<file path="src/rtl/vde_update_scheduler.sv">
// Frame-synchronous palette/tilemap update scheduler: buffers bus writes in a FIFO and
// drains them one every two cycles inside the post-frame_start blanking window.
// Optional build macro VDE_UPD_IMMEDIATE_EN removes the window gating (drain whenever pending).
module vde_update_scheduler #(
    parameter int DEPTH        = 16,
    parameter int BLANK_CYCLES = 4096
) (
    input  logic                       clk_i,
    input  logic                       rstn_i,
    input  logic                       frame_start_i,
    input  logic                       req_valid_i,
    input  logic                       req_kind_i,
    input  logic [31:0]                req_data_i,
    output logic                       req_ready_o,
    output logic [31:0]                update_wvalue_o,
    output logic                       update_color_upd_o,
    output logic                       update_map_upd_o,
    output logic [$clog2(DEPTH):0]     pending_o,
    output logic                       window_open_o,
    output logic                       overflow_o,
    input  logic                       clear_overflow_i
);
    localparam int AW = $clog2(DEPTH);
    localparam int CW = AW + 1;

    typedef struct packed {
        logic        kind;
        logic [31:0] data;
    } entry_t;

    typedef enum logic {IDLE, ISSUE} state_t;

    entry_t        mem [DEPTH];
    logic [AW-1:0] wr_ptr;
    logic [AW-1:0] rd_ptr;
    logic [CW-1:0] count;
    state_t        state;
    state_t        state_nxt;
    logic          push;
    logic          pop;
    logic          drop;
    entry_t        head;

    assign pending_o   = count;
    assign req_ready_o = (count != CW'(DEPTH));
    assign push        = req_valid_i & req_ready_o;
    assign drop        = req_valid_i & ~req_ready_o;
    assign pop         = (state == ISSUE);
    assign head        = mem[rd_ptr];

    // Storage has no reset: a reset flush only needs the pointers and count cleared.
    always_ff @(posedge clk_i) begin
        if (push) begin
            mem[wr_ptr] <= '{kind: req_kind_i, data: req_data_i};
        end
    end

    always_ff @(posedge clk_i or negedge rstn_i) begin
        if (!rstn_i) begin
            wr_ptr <= '0;
            rd_ptr <= '0;
            count  <= '0;
        end else begin
            if (push) wr_ptr <= wr_ptr + 1'b1;
            if (pop)  rd_ptr <= rd_ptr + 1'b1;
            case ({push, pop})
                2'b10:   count <= count + 1'b1;
                2'b01:   count <= count - 1'b1;
                default: count <= count;
            endcase
        end
    end

    // A drop in the same cycle as a clear leaves the flag set.
    always_ff @(posedge clk_i or negedge rstn_i) begin
        if (!rstn_i) begin
            overflow_o <= 1'b0;
        end else if (drop) begin
            overflow_o <= 1'b1;
        end else if (clear_overflow_i) begin
            overflow_o <= 1'b0;
        end
    end

`ifdef VDE_UPD_IMMEDIATE_EN
    logic unused_frame_start;
    assign unused_frame_start = frame_start_i;
    assign window_open_o      = 1'b1;
`else
    localparam int WW = $clog2(BLANK_CYCLES + 1);

    logic [WW-1:0] win_cnt;

    // window_open_o tracks the counter's next value so it equals (win_cnt != 0) every cycle.
    always_ff @(posedge clk_i or negedge rstn_i) begin
        if (!rstn_i) begin
            win_cnt       <= '0;
            window_open_o <= 1'b0;
        end else begin
            if (frame_start_i) begin
                win_cnt <= WW'(BLANK_CYCLES);
            end else if (win_cnt != '0) begin
                win_cnt <= win_cnt - 1'b1;
            end
            window_open_o <= frame_start_i | (win_cnt > WW'(1));
        end
    end
`endif

    always_ff @(posedge clk_i or negedge rstn_i) begin
        if (!rstn_i) begin
            state <= IDLE;
        end else begin
            state <= state_nxt;
        end
    end

    // ISSUE always falls back to IDLE, which spaces strobes at least two cycles apart.
    always_comb begin
        state_nxt = state;
        case (state)
            IDLE:    if (window_open_o && (count != '0)) state_nxt = ISSUE;
            ISSUE:   state_nxt = IDLE;
            default: state_nxt = IDLE;
        endcase
    end

    always_ff @(posedge clk_i or negedge rstn_i) begin
        if (!rstn_i) begin
            update_wvalue_o    <= '0;
            update_color_upd_o <= 1'b0;
            update_map_upd_o   <= 1'b0;
        end else begin
            update_color_upd_o <= pop & ~head.kind;
            update_map_upd_o   <= pop &  head.kind;
            if (pop) begin
                update_wvalue_o <= head.data;
            end
        end
    end

endmodule

</file>
<file path="config.mk">
export PLATFORM = ihp-sg13g2
export DESIGN_NAME = vde_update_scheduler
export DESIGN_NICKNAME = d
export VERILOG_FILES = /design/src/rtl/vde_update_scheduler.sv
export SDC_FILE = /design/constraint.sdc
export NUM_CORES = 1
export LEC_CHECK = 0
export BUFFER_PORTS_ARGS = -buffer_cell sg13g2_buf_2
export CAP_MARGIN = 0
export CORE_MARGIN = 22
export CORE_UTILIZATION = 60
export CTS_CLUSTER_DIAMETER = 100
export DETAILED_ROUTE_END_ITERATION = 8
export PLACE_DENSITY_LB_ADDON = 0.15
export SLEW_MARGIN = 20
export SYNTH_ARGS = -nofsm -noshare
export SYNTH_HDL_FRONTEND = slang
export SYNTH_SLANG_ARGS = --single-unit
</file>
<file path="constraint.sdc">
create_clock -name clk_i -period 3.8 [get_ports clk_i]
set_clock_uncertainty 0.2 [all_clocks]
set_input_delay 0.57 -clock clk_i [delete_from_list [all_inputs] [get_ports clk_i]]
set_output_delay 0.57 -clock clk_i [all_outputs]
set_load 0.1 [all_outputs]
</file>
==> results of run 1 <==
## where the power goes
part	total, W	switching, W	internal (W)
Clock	0.00553	0.00183	0.00370
Combinational	0.00699	0.00333	0.00366
Sequential	0.0135	0.00106	0.0124
## how the worst max path moves through the flow
stage / to / slack (ps) / cells past startpoint
2_1_floorplan: req_ready_o / 1690 / 3
3_3_place_gp: mem[15][14]$_DFFE_PP_ / 970 / 7
3_5_place_dp: mem[15][18]$_DFFE_PP_ / 890 / 7
4_1_cts: mem[15][30]$_DFFE_PP_ / 1220 / 6
5_1_grt: mem[15][18]$_DFFE_PP_ / 1060 / 6
6_report: mem[15][18]$_DFFE_PP_ / 1210 / 7
## worst max-delay path, delay by kind of cell
kind / cells / cell delay [ps]
compound gates: 1 / 140
buf+inv: 3 / 550
mux: 1 / 210
simple gates: 2 / 1120
## sequential cells by signal, summed over array words and instances, names as in the netlist
signal / count
pending_o: 5
wr_ptr: 4
window_open_o: 1
win_cnt: 13
overflow_o: 1
update_wvalue_o: 32
update_color_upd_o: 1
pop: 1
rd_ptr: 4
update_map_upd_o: 1
mem: 528
## layout by cell type (no fill, tap or decap), drive strengths merged
cell type	n
mux2	657
dfrbpq	591
tiehi	528
buf	406
nor2	141
mux4	68
a21oi	45
o21ai	43
nor4	33
nand2	21
a221oi	21
nor2b	16
nand2b	13
a22oi	13
xnor2	10
inv	8
nor3	8
nand3	6
or2	6
nand4	4
a21o	4
and3	4
and2	3
xor2	3
or4	2
nand3b	2
or3	1
## cells by family (layout without fill, tap and decap cells)
group | Yosys count | count (layout) | share of synthesized area
other | 1 | 528 | 0.000145
AND/OR/NAND/NOR | 260 | 260 | 0.0442
AO/OA/AOI/OAI | 126 | 126 | 0.0261
multiplexers | 725 | 725 | 0.291
buffers and inverters | 225 | 414 | 0.0549
flip-flops | 591 | 591 | 0.580
XOR/XNOR | 13 | 13 | 0.00378
## final cells by class
type                    instances  area (um^2)
repair buffers                309         2400
flip-flops and latches        591        29000
multi-input cells            1124        18200
fillers                      3376        24900
inverters                       7         38.1
clock inverters                 1         5.44
tie cells                     528         3830
clock buffers                  97         4400
## through the flow
| stage | utilization | instances | setup slack (ps) |
|---|---|---|---|
| 2_1_floorplan | - | 2468 | 1690 |
| 3_3_place_gp | 0.646 | 2559 | 972 |
| 6_report | 0.699 | 2657 | 1210 |
| 4_1_cts | 0.699 | 2657 | 1220 |
| 3_5_place_dp | 0.646 | 2559 | 886 |
| 5_1_grt | 0.699 | 2657 | 1060 |
## metal layers
layer   up-vias  wire (um)
Metal1     8379          -
Metal2     7507      45500
Metal3      229      40000
Metal4        4       1700
Metal5        -         50
==> metrics.log, run 1 <==
INFO  metric drv.max_cap_violation_count = 0
INFO  metric worstReg2RegStart = pending_o[2]$_DFFE_PN0P_
INFO  metric irDropWorstVdd = 12.6 mV
INFO  metric critical-path-slowest-cell = sg13g2_nor3_1
INFO  metric drt_first_pass_iters = 4
INFO  metric violations = fanout limit
INFO  metric clk_latency = 330 ps
INFO  metric tritoncts.num_buffers = 91
INFO  metric max_incr_delay_on_cp = 850 ps
INFO  metric synth.top_cells.by_count = sg13g2_mux2_1, sg13g2_dfrbpq_1, sg13g2_nor2_1, sg13g2_buf_1, sg13g2_mux4_1
INFO  metric num_tap_cells = 0
INFO  metric die_area = 110000 um^2
INFO  metric postPlaceCellArea = 53400 um^2
INFO  metric final_cell_area = 57800 um^2
INFO  metric drv_fanout = 1
INFO  metric post_route_cells_drive_above_1_share = 0.0711
INFO  metric starting_density_of_the_core = 0.603
INFO  metric route.detailed.wl_per_inst = 32.8 um
INFO  metric areaGrowthSynthToFinish = 15.9%
INFO  metric timing.final.crit_share = 0.681
INFO  metric timing.slew.headroom = 0.593
INFO  metric fp-row-count = 76
INFO  metric timing.hold.worst.start = window_open_o$_DFF_PN0_
INFO  metric total_power = 0.0260 W
INFO  metric floorplan.die.height = 332 um
INFO  metric reg2regPathDepth = 6
INFO  metric hold_path_end = pop$_DFF_PN0_
INFO  metric grt_start_max_net_pins = 17
INFO  metric crit_path_end_kind = flip-flop
INFO  metric route.final.wire_length = 87300 um
INFO  metric yosys_warnings = 1
INFO  metric fp.dieW = 332 um
INFO  metric period_needed = 2590 ps
INFO  metric status = finished, violations left
INFO  metric worst_setup_path_startpoint = req_valid_i
INFO  metric synth.top_cells.by_area = sg13g2_dfrbpq_1, sg13g2_mux2_1, sg13g2_mux4_1
INFO  metric final-setup-viol-count = 0
INFO  metric rsz0062_at_grt = false
INFO  metric postCtsHoldBufs = 0
INFO  metric timing.rr.end = mem[15][18]$_DFFE_PP_
INFO  metric hp-class = reg2reg
INFO  metric cts_max_level = 4
INFO  metric cp.arrival = 2590 ps
INFO  metric cp_cell_sequence = buf_2 -> inv_1 -> a21oi_2 -> nand3_1 -> nor3_1 -> buf_1 -> mux2_1
INFO  metric timing.final.max_slew_violations = 0
INFO  metric avgSynthCellArea = 25.7 um^2
INFO  metric cts_root_buf = sg13g2_buf_16
INFO  metric tns = 0 ps
INFO  metric class_of_the_most_critical_setup_path = in2reg
INFO  metric io_pins = 80
INFO  metric grt_overflow = 0
INFO  metric drt-vias-per-instance = 6.07
INFO  metric cts_post_setup_buffers_inserted = 0
INFO  metric synth_top_area_share = 0.580
INFO  metric power.static_leakage = 2010 nW
INFO  metric design.final.nets = 2690
INFO  metric cts_tree = built
INFO  metric wire_length_of_the_first_global_routing_pass = 133000 um
INFO  metric r2r_setup_slack = 1250 ps
INFO  metric total_global_routing_track_utilization = 0.102
INFO  metric synth_top_flop_cell = sg13g2_dfrbpq_1
INFO  metric synth_seq_area_share = 0.580
INFO  metric clock_sink_count = 591
INFO  metric placeableCoreArea = 82700 um^2
INFO  metric synthMostInstantiatedCell = sg13g2_mux2_1
INFO  metric buffer_ports.inserted = 79
INFO  metric first_global_vias = 17800
INFO  metric vias = 16100
INFO  metric yosys.area.top_type = sg13g2_dfrbpq_1
INFO  metric place.gp.congestion = 0.495
INFO  metric worst_case_clock_buffer_depth = 3
INFO  metric path_max_fanout = 8
INFO  metric detail_route.iter0.violations = 692
INFO  metric antenna_found_initial = 0
INFO  metric finalHoldViolCount = 0
INFO  metric grt.busiest_layer = Metal2
INFO  metric grt.metal3_usage = 0.170
INFO  metric p_per_area = 450 nW/um^2
INFO  metric cp_data_required_time = 3800 ps
INFO  metric synthDistinctLibCells = 35
INFO  metric quantity_of_gates_resized_following_cts = 0
INFO  metric num_antenna_cells = 0
INFO  metric final_ant_viol_nets = 0
INFO  metric ys_ff_latch = 591
INFO  metric worst_hold_slack = 80.6 ps
INFO  metric drc_errors = 0
INFO  metric metal4_usage = 0.00322
INFO  metric worst_hold_path.num_cells = 2
INFO  metric dp_hpwl = 64500 um
INFO  metric critical_path.startpoint_type = input pin
INFO  metric tightestPinTransition = 1020 ps
INFO  metric synthesis.area = 49900 um^2
INFO  metric maxClockFrequency = 387 MHz
INFO  metric clock_pin_transition_on_the_worst_setup_and_hold_timing_paths = 20 ps
INFO  metric synthCells = 1941
INFO  metric grt_util_metal2 = 0.244
Power figures use the tool's default switching activity.
==> run 2: changes to the inputs <==
- clock period: 3.8 -> 2.66 ns (I/O delays scaled with it)
==> run 2 against run 1 <==
The run still ends with fanout limit unresolved. Cell area up 0.39%. Sequential share of layout area down 0.20 points. Clock power up 43%. Critical path depth down 1. Die area unchanged. Cell count up 0.49%. Clock-buffer cell count unchanged. Flip-flop and latch count unchanged. Via count unchanged. Non-clock buffer count up 13. Utilization up 0.27 points. Highest routed layer unchanged.
==> metrics.log, run 2 (synthesis results as in run 1) <==
INFO  metric floorplan.die.height = 332 um (unchanged)
INFO  metric first_global_vias = 17700 (-0.89%)
INFO  metric buffer_ports.inserted = 79 (unchanged)
INFO  metric num_tap_cells = 0 (unchanged)
INFO  metric worst_hold_slack = 71.1 ps (-9.49 ps)
INFO  metric crit_path_end_kind = flip-flop
INFO  metric total_global_routing_track_utilization = 0.103 (+0.000204)
INFO  metric drt-vias-per-instance = 6.04 (-0.49%)
INFO  metric timing.final.crit_share = 0.791
INFO  metric reg2regPathDepth = 6 (unchanged)
INFO  metric worst_setup_path_startpoint = pending_o[2]$_DFFE_PN0P_
INFO  metric drc_errors = 0 (unchanged)
INFO  metric tns = 0 ps (unchanged)
INFO  metric class_of_the_most_critical_setup_path = reg2reg
INFO  metric tritoncts.num_buffers = 91 (unchanged)
INFO  metric critical_path.startpoint_type = flip-flop
INFO  metric areaGrowthSynthToFinish = 16.3%
INFO  metric maxClockFrequency = 475 MHz
INFO  metric io_pins = 80 (unchanged)
INFO  metric grt_overflow = 0 (unchanged)
INFO  metric clock_pin_transition_on_the_worst_setup_and_hold_timing_paths = 20 ps (about the same)
INFO  metric largest_register = mem
INFO  metric largest_reg_flops = 528 (unchanged)
INFO  metric antenna_found_initial = 0 (unchanged)
INFO  metric post_route_cells_drive_above_1_share = 0.0858 (+0.0146)
INFO  metric starting_density_of_the_core = 0.603 (unchanged)
INFO  metric pwr-share-clk = 0.213 (about the same)
INFO  metric fp-row-count = 76 (unchanged)
INFO  metric irDropWorstVdd = 8.48 mV (-33%)
INFO  metric cts_tree = built
INFO  metric rsz0062_at_grt = false
INFO  metric vias = 16100 (unchanged)
INFO  metric filler_cell_count = 3396 (+0.59%)
INFO  metric placeableCoreArea = 82700 um^2 (unchanged)
INFO  metric die_area = 110000 um^2 (unchanged)
INFO  metric switching_share = 0.240 (+0.000507)
INFO  metric timing.final.max_slew_violations = 0 (unchanged)
INFO  metric route.detailed.wl_per_inst = 32.8 um (-0.10%)
INFO  metric design.final.nets = 2703 (+0.48%)
INFO  metric power.static_leakage = 1990 nW (-1.0%)
INFO  metric drv_fanout = 1 (unchanged)
INFO  metric timing.slew.headroom = 0.714 (+0.121)
INFO  metric power.share.sequential = 0.517 (-0.002)
INFO  metric wire_length_of_the_first_global_routing_pass = 133000 um (+0.38%)
INFO  metric tightestPinTransition = 717 ps (-303 ps)
INFO  metric cts_root_buf = sg13g2_buf_16
INFO  metric cts_max_level = 4 (unchanged)
INFO  metric share_comb_of_total_power = 0.271 (+0.002)
INFO  metric clock_sink_count = 591 (unchanged)
INFO  metric drt_first_pass_iters = 4 (unchanged)
INFO  metric status = finished, violations left
INFO  metric num_antenna_cells = 0 (unchanged)
INFO  metric final_ant_viol_nets = 0 (unchanged)
INFO  metric timing.rr.end = mem[12][29]$_DFFE_PP_
INFO  metric cp_data_required_time = 2660 ps (-1140 ps)
INFO  metric p_int = 0.0283 W (+43%)
INFO  metric path_max_fanout = 7 (-1)
INFO  metric violations = fanout limit
INFO  metric timing.critical_path.to = mem[12][29]$_DFFE_PP_
INFO  metric dp_hpwl = 64200 um (-0.46%)
INFO  metric layout.cells.most_common = sg13g2_mux2_1
INFO  metric drv.max_cap_violation_count = 0 (unchanged)
INFO  metric final-setup-viol-count = 0 (unchanged)
INFO  metric r2r_setup_slack = 560 ps (-690 ps)
INFO  metric place.gp.congestion = 0.493 (-0.34%)
INFO  metric clk_latency = 320 ps (about the same)
INFO  metric netSwitchingPower = 0.00893 W (+44%)
INFO  metric finalHoldViolCount = 0 (unchanged)
INFO  metric p_per_area = 642 nW/um^2 (+43%)
INFO  metric worst_case_clock_buffer_depth = 3 (unchanged)
INFO  metric route.final.wire_length = 87600 um (+0.39%)
INFO  metric reg_top3 = mem (528), update_wvalue_o (32), win_cnt (13)
INFO  metric hp-class = in2reg
INFO  metric worstReg2RegStart = pending_o[2]$_DFFE_PN0P_
INFO  metric detail_route.iter0.violations = 631 (-8.8%)
INFO  metric cp.arrival = 2100 ps (-490 ps)
INFO  metric fp.dieW = 332 um (unchanged)
INFO  metric layout.cells.most_common_list = sg13g2_mux2_1, sg13g2_dfrbpq_1, sg13g2_tiehi
INFO  metric grt_start_max_net_pins = 17 (unchanged)
INFO  metric period_needed = 2100 ps
-- run 2: layout make-up --
| class | count | area, um^2 | area share |
|---|---|---|---|
| clock buffers | 97 | 4400 | 0.0758 |
| clock inverters | 1 | 5.44 | 0.0000937 |
| inverters | 7 | 38.1 | 0.000656 |
| multi-input cells | 1124 | 18200 | 0.314 |
| flip-flops and latches | 591 | 29000 | 0.499 |
| tie cells | 528 | 3830 | 0.0660 |
| repair buffers | 322 | 2630 | 0.0452 |
-- run 2: repair_timing --
action	in CTS	in global routing
setup buffers	0	0
hold buffers	1	0
resized for setup	0	0
endpoints found under the hold margin	3	0
-- run 2: metal layers --
metal	part of all wire	vias up	GRT usage	wire [um]
Metal5	0.00041	-	0	36
Metal4	0.0095	2	0.000691	828
Metal3	0.46	165	0.170	40200
Metal2	0.53	7554	0.247	46600
Metal1	-	8398	-	-
-- run 2: worst min-delay path by stage --
stage,cells after the start,slack [ps],endpoint,start
final,2,70,mem[7][18]$_DFFE_PP_,req_data_i[18]
after global routing,2,20,mem[7][18]$_DFFE_PP_,req_data_i[18]
after CTS,2,10,mem[7][18]$_DFFE_PP_,req_data_i[18]
after detailed placement,2,80,pop$_DFF_PN0_,window_open_o$_DFF_PN0_
after global placement,2,70,pop$_DFF_PN0_,window_open_o$_DFF_PN0_
after floorplan,1,60,win_cnt[0]$_DFFE_PN0P_,win_cnt[0]$_DFFE_PN0P_
-- run 2: worst max-delay path, cell delays in order (launching register included) --
cell             delay (ps)
sg13g2_dfrbpq_1         240
sg13g2_nor4_2           110
sg13g2_a21o_1           200
sg13g2_nor3_2           150
sg13g2_nand3_1          540
sg13g2_buf_1            340
sg13g2_mux2_1           190
-- run 2: stage by stage --
stage / cell area, um^2 / cells / setup WS [ps] / total power [W] / utilization
2_1_floorplan: 53700 / 2468 / 691 / 0.0270 / -
3_3_place_gp: 53600 / 2571 / 417 / 0.0290 / 0.648
3_5_place_dp: 53600 / 2571 / 346 / 0.0294 / 0.648
4_1_cts: 58100 / 2670 / 540 / 0.0374 / 0.702
5_1_grt: 58100 / 2670 / 345 / 0.0387 / 0.702
6_report: 58100 / 2670 / 557 / 0.0373 / 0.702
-- run 2: power by group through the flow --
| stage | combinational (W) | sequential, W | clock, W |
|---|---|---|---|
| final | 0.0101 | 0.0193 | 0.00792 |
| after global routing | 0.0109 | 0.0196 | 0.00825 |
| after CTS | 0.0101 | 0.0193 | 0.00795 |
| after detailed placement | 0.0100 | 0.0194 | 0 |
| after global placement | 0.00984 | 0.0192 | 0 |
| after floorplan | 0.00732 | 0.0196 | 0 |
==> run 3: changes to the inputs <==
- ABC_AREA: unset -> 1
- CORE_UTILIZATION: 60 -> 55
- clock period: 2.66 -> 1.75 ns (I/O delays scaled with it)
==> run 3 against run 2 <==
The flow still finishes with violations (fanout limit). Non-clock buffer count rose by 246. Cell area up 5.8%. Critical path depth rose by 2. Area after synthesis shrank 1.1%. Sequential share of layout area is 2.7 points lower. Via count increased by 45%. Utilization down 1.5 points. Power up 54%. Register-to-register slack lost 500 ps. Cell count grew 45%. Largest power group unchanged. Highest routed layer unchanged.
==> metrics.log, run 3 <==
INFO  metric fp.dieW = 344 um (+3.4%)
INFO  metric worst_hold_path.num_cells = 3 (+1)
INFO  metric reg2regPathDepth = 8 (+2)
INFO  metric final_ant_viol_nets = 0 (unchanged)
INFO  metric clock_sink_count = 591 (unchanged)
INFO  metric clock_pin_transition_on_the_worst_setup_and_hold_timing_paths = 30 ps (about the same)
INFO  metric layout.cells.most_common = sg13g2_o21ai_1
INFO  metric synthCells = 2930 (+51%)
INFO  metric synthDistinctLibCells = 34 (-2.9%)
INFO  metric crit_path_end_kind = flip-flop
INFO  metric status = finished, violations left
INFO  metric areaGrowthSynthToFinish = 24.4%
INFO  metric route.final.wire_length = 112000 um (+27%)
INFO  metric final-setup-viol-count = 0 (unchanged)
INFO  metric total_global_routing_track_utilization = 0.122 (+0.0193)
INFO  metric ys_ff_latch = 591 (unchanged)
INFO  metric num_tap_cells = 0 (unchanged)
INFO  metric antenna_found_initial = 0 (unchanged)
INFO  metric path_max_fanout = 8 (+1)
INFO  metric fp-row-count = 79 (+3.9%)
INFO  metric num_antenna_cells = 0 (unchanged)
INFO  metric avgSynthCellArea = 16.9 um^2 (-34%)
INFO  metric reg_top3 = mem (528), update_wvalue_o (32), win_cnt (13)
INFO  metric drt_first_pass_iters = 5 (+1)
INFO  metric layout.cells.most_common_list = sg13g2_o21ai_1, sg13g2_dfrbpq_1, sg13g2_tiehi
INFO  metric drv_fanout = 1 (unchanged)
INFO  metric grt_overflow = 0 (unchanged)
INFO  metric design.final.nets = 3893 (+44%)
INFO  metric floorplan.die.height = 344 um (+3.4%)
INFO  metric timing.slew.headroom = 0.856 (+0.141)
INFO  metric timing.final.max_slew_violations = 0 (unchanged)
INFO  metric cts_root_buf = sg13g2_buf_16
INFO  metric buffer_ports.inserted = 79 (unchanged)
INFO  metric grt_start_max_net_pins = 17 (unchanged)
INFO  metric post_route_cells_drive_above_1_share = 0.158 (+0.0717)
INFO  metric synth.top_cells.by_count = sg13g2_o21ai_1, sg13g2_nand2_1, sg13g2_dfrbpq_1, sg13g2_nand3_1, sg13g2_nand2b_1
INFO  metric synth_seq_area_share = 0.586 (+0.00633)
INFO  metric place.gp.congestion = 0.490 (-0.75%)
INFO  metric cp.arrival = 1690 ps (-410 ps)
INFO  metric power.static_leakage = 2160 nW (+8.8%)
INFO  metric largest_register = mem
INFO  metric dr_wl_metal4 = 5320 um (+540%)
INFO  metric detail_route.iter0.violations = 1264 (+100%)
INFO  metric synthMostInstantiatedCell = sg13g2_o21ai_1
INFO  metric wire_length_of_the_first_global_routing_pass = 168000 um (+26%)
INFO  metric starting_density_of_the_core = 0.552 (-0.0512)
INFO  metric drt-vias-per-instance = 6.05 (+0.18%)
INFO  metric die_area = 118000 um^2 (+6.9%)
INFO  metric hp-class = in2reg
INFO  metric placeableCoreArea = 89400 um^2 (+8.1%)
INFO  metric synth_top_flop_cell = sg13g2_dfrbpq_1
INFO  metric dp_hpwl = 83900 um (+31%)
INFO  metric clk_latency = 340 ps (+20 ps)
INFO  metric length_of_routed_wiring_on_metal2 = 58900 um (+26%)
INFO  metric route.detailed.wl_per_inst = 28.9 um (-12%)
INFO  metric tritoncts.num_buffers = 91 (unchanged)
INFO  metric drv.max_cap_violation_count = 0 (unchanged)
INFO  metric cts_max_level = 4 (unchanged)
INFO  metric drc_errors = 0 (unchanged)
INFO  metric synth.top_cells.by_area = sg13g2_dfrbpq_1, sg13g2_o21ai_1, sg13g2_nand2_1
INFO  metric cp_data_required_time = 1750 ps (-910 ps)
INFO  metric critical_path.startpoint_type = flip-flop
INFO  metric tns = 0 ps (unchanged)
INFO  metric irDropWorstVdd = 30.4 mV (+260%)
INFO  metric largest_reg_flops = 528 (unchanged)
INFO  metric first_global_vias = 23200 (+31%)
INFO  metric violations = fanout limit
INFO  metric maxClockFrequency = 591 MHz (+24%)
INFO  metric synthesis.area = 49400 um^2 (-1.1%)
INFO  metric worst_case_clock_buffer_depth = 3 (unchanged)
INFO  metric timing.final.crit_share = 0.968 (+0.177)
INFO  metric tightestPinTransition = 362 ps (-354 ps)
INFO  metric yosys_warnings = 1 (unchanged)
INFO  metric synth_top_area_share = 0.586 (+0.00633)
INFO  metric p_per_area = 937 nW/um^2 (+46%)
INFO  metric finalHoldViolCount = 0 (unchanged)
INFO  metric rsz0062_at_grt = true
INFO  metric metal3_wirelength = 47300 um (+18%)
INFO  metric class_of_the_most_critical_setup_path = reg2reg
INFO  metric period_needed = 1690 ps (-410 ps)
INFO  metric yosys.area.top_type = sg13g2_dfrbpq_1
INFO  metric io_pins = 80 (unchanged)
INFO  metric vias = 23300 (+45%)
INFO  metric share_of_the_core_filled_with_cells = 0.687 (-0.0150)
INFO  metric cts_tree = built
==> run 3: final cells by class <==
type / instances / area [um^2]
flip-flops and latches: 591 / 29000
fillers: 4255 / 28000
clock inverters: 1 / 5.44
inverters: 69 / 385
tie cells: 528 / 3830
clock buffers: 97 / 4400
repair buffers: 568 / 5620
multi-input cells: 2006 / 18200
==> run 3: worst paths after layout <==
path	start	to	slack (ps)
max	pending_o[0]$_DFFE_PN0P_	mem[5][8]$_DFFE_PP_	60
min reg2reg	mem[13][15]$_DFFE_PP_	mem[13][15]$_DFFE_PP_	90
max in group asynchronous	rstn_i	win_cnt[8]$_DFFE_PN0P_	850
max reg2reg	pending_o[0]$_DFFE_PN0P_	mem[5][8]$_DFFE_PP_	60
min in group asynchronous	rstn_i	pending_o[1]$_DFFE_PN0P_	120
min	req_data_i[17]	mem[9][17]$_DFFE_PP_	30
==> run 3: where the power goes <==
part	internal (W)	switching, W	total (W)
Clock	0.00805	0.00409	0.0121
Sequential	0.0269	0.00247	0.0293
Combinational	0.00618	0.00990	0.0161
Total	0.0411	0.0165	0.0575
==> run 3: per-stage QoR <==
step	total power (W)	area, um^2	cells	setup slack, ps	hold slack, ps
5_1_grt	0.0601	61400	3860	-19.8	12.0
4_1_cts	0.0574	61300	3852	3.49	8.58
6_report	0.0575	61400	3860	56.7	29.4
3_5_place_dp	0.0452	56500	3732	11.5	78.4
3_3_place_gp	0.0446	56500	3732	40.2	75.2
2_1_floorplan	0.0403	56200	3457	-552	65.1
==> run 3: cells by family (layout without fill, tap and decap cells) <==
| kind of cell | count (synthesis) | count (layout) | share of synthesized area |
|---|---|---|---|
| AOI/OAI and AO/OA | 858 | 858 | 0.165 |
| other | 1 | 528 | 0.000147 |
| xor gates and xnor gates | 13 | 13 | 0.00382 |
| muxes | 1 | 1 | 0.000368 |
| DFF | 591 | 591 | 0.586 |
| buffers and inverters | 332 | 735 | 0.0588 |
| and+or+nand+nor | 1134 | 1134 | 0.186 |
==> run 3: critical path, cell delays in order (launching register included) <==
cell	delay, ps
sg13g2_dfrbpq_2	220
sg13g2_nor2_2	60
sg13g2_nand3_1	60
sg13g2_nand2_2	130
sg13g2_nor3_2	220
sg13g2_nand2_2	170
sg13g2_buf_1	160
sg13g2_buf_1	190
sg13g2_o21ai_1	130
==> run 3: timing repair <==
item / in CTS / in global routing
gates resized for setup: 0 / 18
endpoints found under the hold margin: 45 / 0
setup endpoints to repair: 0 / 55
setup buffers: 0 / 8
hold buffers: 22 / 0
==> run 3: routing by layer <==
metal   GRT usage  part of all wire  vias up
Metal1          -                 -    11700
Metal2      0.310              0.53    10900
Metal3      0.187              0.42      702
Metal4    0.00405             0.048       11
Metal5          0           0.00068        -
